<file path="src/rtl/rr_pkg.sv">
// Shared types and sizes for the round-robin grant sequencer.
package rr_pkg;

  localparam int NUM_REQ = 4;
  localparam int IDX_W   = 2;

  typedef enum logic [1:0] {
    IDLE    = 2'b00,
    GRANT   = 2'b01,
    RELEASE = 2'b10
  } rr_state_t;

endpackage

</file>
<file path="src/rtl/rr_grant_sequencer_chk.sv">
// Protocol checker for the grant sequencer outputs (dead cycle, timeout pulse, stable owner).
module rr_grant_sequencer_chk (
  input logic       clk,
  input logic       rst_n,
  input logic       gnt_valid,
  input logic [1:0] gnt_idx,
  input logic       timeout
);

  // A release is always followed by at least one cycle with no grant.
  a_dead_cycle : assert property (@(posedge clk) disable iff (!rst_n)
    $fell(gnt_valid) |=> !gnt_valid);

  // Timeout is a single-cycle pulse coinciding with the grant dropping.
  a_timeout_pulse : assert property (@(posedge clk) disable iff (!rst_n)
    timeout |=> !timeout);

  a_timeout_release : assert property (@(posedge clk) disable iff (!rst_n)
    timeout |-> $fell(gnt_valid));

  // The owner index cannot change underneath an active grant.
  a_owner_stable : assert property (@(posedge clk) disable iff (!rst_n)
    (gnt_valid && $past(gnt_valid)) |-> $stable(gnt_idx));

endmodule

</file>
<file path="src/rtl/rr_pick.sv">
// Rotating-priority picker: first set request scanning ptr+1 .. ptr+4 (mod 4).
import rr_pkg::*;

module rr_pick (
  input  logic [NUM_REQ-1:0] req,
  input  logic [IDX_W-1:0]   ptr,
  output logic               any,
  output logic [IDX_W-1:0]   idx
);

  // Scan in priority order; the channel at ptr itself is checked last.
  always_comb begin
    any = 1'b0;
    idx = ptr;
    for (int k = 1; k <= NUM_REQ; k++) begin
      if (!any && req[ptr + IDX_W'(k)]) begin
        any = 1'b1;
        idx = ptr + IDX_W'(k);
      end else begin
        any = any;
      end
    end
  end

endmodule

</file>
<file path="src/rtl/rr_grant_sequencer.sv">
// 4-way round-robin arbiter driving a 2-to-4 channel decoder (gnt_idx[1]->x, gnt_idx[0]->y).
// Optional forced release after HOLD_MAX grant cycles when RR_TIMEOUT_EN is defined.
import rr_pkg::*;

module rr_grant_sequencer #(
  parameter int HOLD_MAX = 15,
  parameter int CNT_W    = 4
) (
  input  logic       clk,
  input  logic       rst_n,
  input  logic [3:0] req,
  input  logic       done,
  output logic       gnt_valid,
  output logic [1:0] gnt_idx,
  output logic       timeout
);

  rr_state_t        state_r;
  logic [IDX_W-1:0] ptr_r;
  logic [IDX_W-1:0] gnt_idx_r;
  logic             gnt_valid_r;
  logic             pick_any_s;
  logic [IDX_W-1:0] pick_idx_s;
  logic             owner_req_s;
  logic             release_s;
  logic             expire_s;

  if ((2 ** CNT_W) <= HOLD_MAX) begin : g_cfg_check
    $error("rr_grant_sequencer: CNT_W too narrow for HOLD_MAX");
  end

  rr_pick u_pick (
    .req (req),
    .ptr (ptr_r),
    .any (pick_any_s),
    .idx (pick_idx_s)
  );

  // done and owner-abort share one release path, so both together release once.
  assign owner_req_s = req[gnt_idx_r];
  assign release_s   = done | ~owner_req_s;

`ifdef RR_TIMEOUT_EN
  logic [CNT_W-1:0] hold_cnt_r;
  logic             timeout_r;

  assign expire_s = (hold_cnt_r == CNT_W'(HOLD_MAX));
  assign timeout  = timeout_r;
`else
  assign expire_s = 1'b0;
  assign timeout  = 1'b0;
`endif

  // Arbitration FSM with registered grant outputs and hold counter.
  always_ff @(posedge clk or negedge rst_n) begin
    if (!rst_n) begin
      state_r     <= IDLE;
      ptr_r       <= 2'd3;
      gnt_idx_r   <= 2'd0;
      gnt_valid_r <= 1'b0;
`ifdef RR_TIMEOUT_EN
      hold_cnt_r  <= '0;
      timeout_r   <= 1'b0;
`endif
    end else begin
`ifdef RR_TIMEOUT_EN
      timeout_r <= 1'b0;
`endif
      case (state_r)
        IDLE: begin
          if (pick_any_s) begin
            state_r     <= GRANT;
            gnt_idx_r   <= pick_idx_s;
            ptr_r       <= pick_idx_s;
            gnt_valid_r <= 1'b1;
`ifdef RR_TIMEOUT_EN
            hold_cnt_r  <= '0;
`endif
          end else begin
            state_r     <= IDLE;
            gnt_valid_r <= 1'b0;
          end
        end
        GRANT: begin
          if (release_s) begin
            state_r     <= RELEASE;
            gnt_valid_r <= 1'b0;
          end else if (expire_s) begin
            state_r     <= RELEASE;
            gnt_valid_r <= 1'b0;
`ifdef RR_TIMEOUT_EN
            timeout_r   <= 1'b1;
`endif
          end else begin
            state_r     <= GRANT;
            gnt_valid_r <= 1'b1;
`ifdef RR_TIMEOUT_EN
            hold_cnt_r  <= hold_cnt_r + CNT_W'(1);
`endif
          end
        end
        RELEASE: begin
          state_r     <= IDLE;
          gnt_valid_r <= 1'b0;
        end
        default: begin
          state_r     <= IDLE;
          gnt_valid_r <= 1'b0;
        end
      endcase
    end
  end

  assign gnt_valid = gnt_valid_r;
  assign gnt_idx   = gnt_idx_r;

  rr_grant_sequencer_chk u_chk (
    .clk       (clk),
    .rst_n     (rst_n),
    .gnt_valid (gnt_valid),
    .gnt_idx   (gnt_idx),
    .timeout   (timeout)
  );

endmodule

</file>
<file path="config.mk">
export PLATFORM = asap7
export DESIGN_NAME = rr_grant_sequencer
export DESIGN_NICKNAME = d
export VERILOG_FILES = /design/src/rtl/rr_pkg.sv /design/src/rtl/rr_grant_sequencer_chk.sv /design/src/rtl/rr_pick.sv /design/src/rtl/rr_grant_sequencer.sv
export SDC_FILE = /design/constraint.sdc
export NUM_CORES = 1
export LEC_CHECK = 0
export ABC_AREA = 1
export BUFFER_PORTS_ARGS = -buffer_cell BUFx2_ASAP7_75t_R
export CORE_MARGIN = 1.5
export CORE_UTILIZATION = 45
export CORNER = TC
export CTS_BUF_LIST = BUFx4_ASAP7_75t_R BUFx8_ASAP7_75t_R
export DETAILED_ROUTE_END_ITERATION = 10
export PLACE_DENSITY_LB_ADDON = 0.08
export SLEW_MARGIN = 40
export SYNTH_ARGS = -nofsm -noshare
export SYNTH_HDL_FRONTEND = slang
export SYNTH_SLANG_ARGS = --single-unit
</file>
<file path="constraint.sdc">
# times in ps, capacitances in fF
create_clock -name clk -period 250 [get_ports clk]
set_input_delay 12.5 -clock clk [delete_from_list [all_inputs] [get_ports clk]]
set_output_delay 12.5 -clock clk [all_outputs]
set_load 5 [all_outputs]
</file>
==> results of run 1 <==
## cells in the mapped netlist
cell type	number	share of area, %
NAND2x1	18	15
OAI21x1	14	16
INVx1	11	4.7
AOI21x1	6	6.8
DFFASRHQNx1	6	22
NOR2x1	6	5.1
AO21x1	5	4.2
NOR2x2	4	5.6
NAND2x2	3	4.2
AND2x4	2	2.8
AND2x2	1	0.85
AND3x1	1	0.85
BUFx12f	1	2.5
BUFx2	1	0.71
BUFx3	1	0.85
INVx2	1	0.56
INVx3	1	0.71
INVx4	1	0.85
OAI22x1	1	1.4
TIEHIx1	1	0.42
TIELOx1	1	0.42
XNOR2x2	1	1.6
XOR2x1	1	1.7
## power groups by stage
| stage | combinational [µW] | sequential [µW] | clock [µW] |
|---|---|---|---|
| 6_report | 341 | 66.4 | 30.9 |
| 5_1_grt | 357 | 67.7 | 31.7 |
| 4_1_cts | 336 | 66.6 | 30.9 |
| 3_5_place_dp | 332 | 66.5 | 0 |
| 3_3_place_gp | 331 | 66.6 | 0 |
| 2_1_floorplan | 288 | 62.8 | 0 |
## state kept, by name (all words and copies together) (netlist names)
register and cells:
state_r 2, ptr_r 2, gnt_idx 2
## cell type report
cell class              instances  area share (%)
tie cells                       7           2.320
multi-input cells              63           51.82
repair buffers                 22           13.48
inverters                      14           5.304
clock buffers                   3           2.320
flip-flops and latches          6           17.24
well taps                      34           7.514
## metrics by stage
| step | hold WS, ps | util [%] | power (µW) | area, µm² |
|---|---|---|---|---|
| 4_1_cts | 9.625 | 60.09 | 433.8 | 13.11 |
| 3_5_place_dp | 10.36 | 57.02 | 398.7 | 12.44 |
| 3_3_place_gp | 10.33 | 57.02 | 397.9 | 12.44 |
| 2_1_floorplan | -14.17 | - | 350.9 | 10.54 |
| 6_report | 9.525 | 60.49 | 438.2 | 13.19 |
| 5_1_grt | 10.96 | 60.49 | 456.6 | 13.19 |
## cells by family after synthesis
logic type / after synthesis / share of synthesized area [%]
other: 2 / 0.8475
AOI/OAI and AO/OA: 26 / 28.25
DFF: 6 / 22.03
buffers and inverters: 17 / 10.88
xor gates and xnor gates: 2 / 3.249
and+or+nand+nor: 35 / 34.75
## metal layers
metal	GRT usage [%]	wire (µm)
M3	7.802	85
M6	0	0
M5	1.553	8
M2	8.897	75
M7	0	0
M4	1.041	12
## repair_timing
action	in CTS	in global routing
endpoints found under the hold margin	7	0
setup buffers	0	1
pin swaps	3	3
gates cloned	1	0
setup endpoints to repair	4	5
hold buffers	4	0
## worst register-to-register path: cells and delay by family (launching register included)
family,cells,stage delay [ps]
flip-flops,1,73
AO/OA/AOI/OAI,3,48
buffers and inverters,2,46
XOR/XNOR,1,35
AND/OR/NAND/NOR,2,34
## worst max-delay path by stage
stage | from | endpoint | slack [ps] | cells past startpoint
finish | ptr_r[0]$_DFFE_PN1P_ | ptr_r[1]$_DFFE_PN1P_ | -3 | 8
global route | ptr_r[0]$_DFFE_PN1P_ | ptr_r[0]$_DFFE_PN1P_ | -11 | 8
CTS | ptr_r[0]$_DFFE_PN1P_ | ptr_r[1]$_DFFE_PN1P_ | -3 | 8
detailed placement | ptr_r[0]$_DFFE_PN1P_ | ptr_r[0]$_DFFE_PN1P_ | -8 | 8
global placement | ptr_r[0]$_DFFE_PN1P_ | ptr_r[0]$_DFFE_PN1P_ | -8 | 8
floorplan | ptr_r[0]$_DFFE_PN1P_ | gnt_idx[1]$_DFFE_PN0P_ | -3 | 8
==> results.py, run 1 <==
metrics = {
    "run_status": {
        "status": "complete, but fails checks",
        "violations": "negative setup slack",
    },
    "die": {
        "core_area_um2": 21.81,
        "start_util_pct": 47.33,
        "io_pins": 11,
        "fp.dieW_um": 7.789,
        "fp-row-count": 17,
        "fp.dieH_um": 7.789,
        "dieArea_um2": 60.67,
    },
    "sta": {
        "slew_viol_final": 0,
        "tightest_slew_ps": 66.33,
        "relSlewSlack_pct": 79.27,
        "fin_setup_tns_ps": -11.73,
        "fin_skew_ps": 0.8510,
        "hold_viol": 0,
        "period_needed_ps": 252.9,
        "setup_ws_ps": -2.866,
        "fmax_mhz": 3955,
        "rsz0062_at_grt": "true",
        "finalCritPeriodShare_pct": 101.1,
        "setup_violations": 5,
    },
    "place": {
        "io_buffer_count": 9,
        "dpl.cell_count": 140,
        "place_congestion": 0.4859,
        "hpwl_um": 159,
        "pre_cts_slack_ps": -7.764,
    },
    "clock_network": {
        "cts_resized": 0,
        "cts.sink_count": 6,
        "htreeDepth": 1,
        "tritoncts": "built",
        "cts_root_buffer": "BUFx4",
        "clkTransAtPathRegs_ps": 11,
        "insertion_delay_ps": 44,
        "clk_path_buf_depth": 2,
        "numCtsBuffers": 3,
    },
    "global_route": {
        "grt_pass1_wl_um": 311,
        "grt_max_degree": 7,
        "grt.overflow.total": 0,
        "grt_usage_pct": 3.969,
        "grt_pass1_vias": 723,
    },
    "logic_synthesis": {
        "synth-seq-cells": 6,
        "ys_seq_area_share_pct": 22.03,
        "yosysWarnings": 1,
        "syn_area_per_cell_um2": 0.1173,
        "syn_area_um2": 10.32,
        "synthCells": 88,
        "synth_cell_type_count": 23,
    },
    "drt": {
        "vias": 754,
        "vias_per_cell": 5.060,
        "drc": 0,
        "wl_um": 182,
        "wl_per_cell_um": 1.221,
        "antenna_left": 0,
        "drt-initial-drc-count": 2,
        "drt_pre_antenna_iters": 2,
    },
    "finish": {
        "synthToLayoutAreaGrowth_pct": 27.82,
        "seq_area_um2": 2.274,
        "nFillCells": 138,
        "fin_cells": 149,
        "final_cell_mix": "NAND2x1 (18), OAI21x1 (14), BUFx2 (14)",
        "finalNetCount": 124,
        "drive_above_1_share_pct": 33.91,
        "multi_input_area_um2": 6.838,
        "diodes": 0,
        "layout_commonest_cell": "NAND2x1",
    },
    "worst_setup_path": {
        "worstPathArrival_ps": 280,
        "reg2reg_to": "ptr_r[1]$_DFFE_PN1P_",
        "r2r_cells": 8,
        "cp-start-kind": "flop",
        "r2r_start": "ptr_r[0]$_DFFE_PN1P_",
        "cpMostUsedCell": "OAI21x1",
        "cp_slowest_cell": "DFFASRHQNx1",
        "path_cells": "BUFx6f -> XNOR2x2 -> OAI21x1 -> NAND2x2 -> INVx4 -> NAND2x1 -> AOI21x1 -> OAI21x1",
        "reg2reg_slack_ps": -3,
        "cp_max_fo": 6,
        "crit_family": "flip-flops",
        "worst_path_largest_cell_delay_ps": 73,
        "cp.required_ps": 277,
        "end_kind": "flop",
        "worst-path-buf-inv": 2,
        "critPathKind": "flop to flop",
    },
    "power": {
        "p_sw_share_pct": 52.09,
        "p_sw_uw": 228.3,
        "power_frac_clock_pct": 7.1,
        "powerDensity_nw_per_um2": 33210,
        "p_int_uw": 209.9,
        "peakVddDrop_mv": 10.91,
        "leakage_uw": 0.008711,
        "power_frac_seq_pct": 15.2,
        "power_frac_comb_pct": 77.8,
    },
    "worst_hold_path": {
        "hp-class": "primary input to async pin",
    },
    "job": {
        "cap_violations": 0,
    },
}
Note: power is estimated with default switching activity, not from simulation.
==> run 2, diff against run 1 <==
- SETUP_SLACK_MARGIN: unset -> 40.0
==> run 2 against run 1 <==
Compared with the run above: the run now ends clean; clock skew is 0.11 ps higher; non-clock buffer count shrank 1; sequential power down 2%; first-iteration DRC count rose to 7.5 times the previous value; critical endpoint is now ptr_r[0]$_DFFE_PN1P_; largest cell class unchanged; worst setup slack better by 8.1 ps; highest routed layer unchanged; critical path type unchanged; maximum frequency up 3.3%.
==> results.py, run 2 (synthesis results as in run 1) <==
metrics = {
    "finish": {
        "fin_cells": 148,
        "finalNetCount": 123,
        "final_cell_mix": "NAND2x1 (18), OAI21x1 (14), BUFx2 (13)",
        "diodes": 0,
        "synthToLayoutAreaGrowth_pct": 28.10,
        "drive_above_1_share_pct": 33.33,
        "layout_commonest_cell": "NAND2x1",
    },
    "sta": {
        "relSlewSlack_pct": 79.35,
        "tightest_slew_ps": 66.09,
        "rsz0062_at_grt": "true",
        "slew_viol_final": 0,
        "fin_skew_ps": 0.9609,
        "finalCritPeriodShare_pct": 97.92,
        "period_needed_ps": 244.8,
        "setup_ws_ps": 5.200,
        "hold_viol": 0,
        "fmax_mhz": 4085,
        "setup_violations": 0,
    },
    "die": {
        "fp.dieW_um": 7.789,
        "fp.dieH_um": 7.789,
        "fp-row-count": 17,
        "io_pins": 11,
        "core_area_um2": 21.81,
        "start_util_pct": 47.33,
        "dieArea_um2": 60.67,
    },
    "clock_network": {
        "htreeDepth": 1,
        "cts.sink_count": 6,
        "insertion_delay_ps": 45,
        "cts_root_buffer": "BUFx4",
        "numCtsBuffers": 3,
        "tritoncts": "built",
        "clk_path_buf_depth": 2,
        "clkTransAtPathRegs_ps": 11,
    },
    "worst_setup_path": {
        "crit_family": "flip-flops",
        "cpMostUsedCell": "OAI21x1",
        "cp_slowest_cell": "DFFASRHQNx1",
        "worst-path-buf-inv": 2,
        "worst_path_largest_cell_delay_ps": 64,
        "cp.required_ps": 277,
        "cp-start-kind": "flop",
        "path_cells": "BUFx6f -> XNOR2x2 -> OAI21x1 -> NAND2x2 -> INVx4 -> NAND2x2 -> OAI21x1 -> OAI21x1",
        "critPathKind": "flop to flop",
        "cp_max_fo": 11,
        "end_kind": "flop",
        "worstPathArrival_ps": 272,
    },
    "power": {
        "leakage_uw": 0.008885,
        "peakVddDrop_mv": 10.05,
        "powerDensity_nw_per_um2": 32910,
    },
    "job": {
        "cap_violations": 0,
    },
    "place": {
        "pre_cts_slack_ps": -6.885,
        "io_buffer_count": 9,
        "dpl.cell_count": 140,
        "hpwl_um": 156.5,
        "place_congestion": 0.4864,
    },
    "worst_hold_path": {
        "hp-class": "primary input to async pin",
    },
    "drt": {
        "wl_per_cell_um": 1.209,
        "drt_pre_antenna_iters": 2,
        "wl_um": 179,
        "vias": 752,
        "vias_per_cell": 5.081,
        "drc": 0,
        "antenna_left": 0,
        "drt-initial-drc-count": 15,
    },
    "global_route": {
        "grt_max_degree": 12,
        "grt_usage_pct": 3.860,
        "grt_pass1_vias": 733,
        "grt_pass1_wl_um": 298,
        "grt.overflow.total": 0,
    },
    "run_status": {
        "status": "completed",
    },
}
==> run 2: changes by cell type in the layout (fill, tap and decap cells not counted), sizes merged <==
cell | previous run | this run
BUF | 25 | 24
==> run 2: area by class of cell <==
class,count,area [µm²]
clock buffer,3,0.3062
fill,129,8.588
inverter,14,0.7144
multi-input combinational,63,6.838
sequential,6,2.274
tap,34,0.9914
tie,7,0.3062
timing repair buffer,21,1.793
==> run 2: worst paths after layout <==
kind | startpoint | end | slack, ps | cells past startpoint
min | rst_n | state_r[1]$_DFF_PN0_ | 9 | 4
max | ptr_r[0]$_DFFE_PN1P_ | ptr_r[0]$_DFFE_PN1P_ | 5 | 8
max in group asynchronous | rst_n | ptr_r[1]$_DFFE_PN1P_ | 214 | 4
min reg2reg | state_r[1]$_DFF_PN0_ | state_r[1]$_DFF_PN0_ | 71 | 1
min in group clk | done | state_r[0]$_DFF_PN0_ | 10 | 4
max reg2reg | ptr_r[0]$_DFFE_PN1P_ | ptr_r[0]$_DFFE_PN1P_ | 5 | 8
==> run 2: per-layer routing <==
layer / vias to the layer above / track usage [%] / wire (µm)
M4: 8 / 0.9022 / 16
M7: - / 0 / 0
M3: 34 / 7.591 / 83
M6: 0 / 0 / 0
M2: 394 / 8.455 / 70
M1: 316 / - / -
M5: 0 / 1.835 / 9
==> run 2: per-stage QoR <==
step | cell area (µm²) | power (µW) | util [%] | setup TNS [ps] | hold slack (ps)
CTS | 13.15 | 435.8 | 60.29 | 0 | 9.019
global placement | 12.44 | 397.7 | 57.02 | -23.51 | 10.30
finish | 13.22 | 435.2 | 60.63 | 0 | 9.165
detailed placement | 12.44 | 398.0 | 57.02 | -19.41 | 10.39
floorplan | 10.54 | 350.9 | - | -11.26 | -14.17
global route | 13.22 | 452.5 | 60.63 | -3.371 | 9.349
==> run 2: worst min-delay path, stage by stage <==
cell and delay, ps:
BUFx2 13, BUFx2 15, BUFx2 15, BUFx2 25
==> run 2: timing repair <==
item                                   4_1_cts  5_1_grt
setup buffers                                1        0
gates resized for setup                      1        3
endpoints found under the hold margin        7        0
hold buffers                                 4        0
setup endpoints to repair                    5        5
==> run 2: power breakdown <==
group          total (µW)  switching (µW)  internal (µW)
clock network        31.0            9.62           21.3
logic                 339             205            135
registers            64.9            13.5           51.3
total                 435             228            208
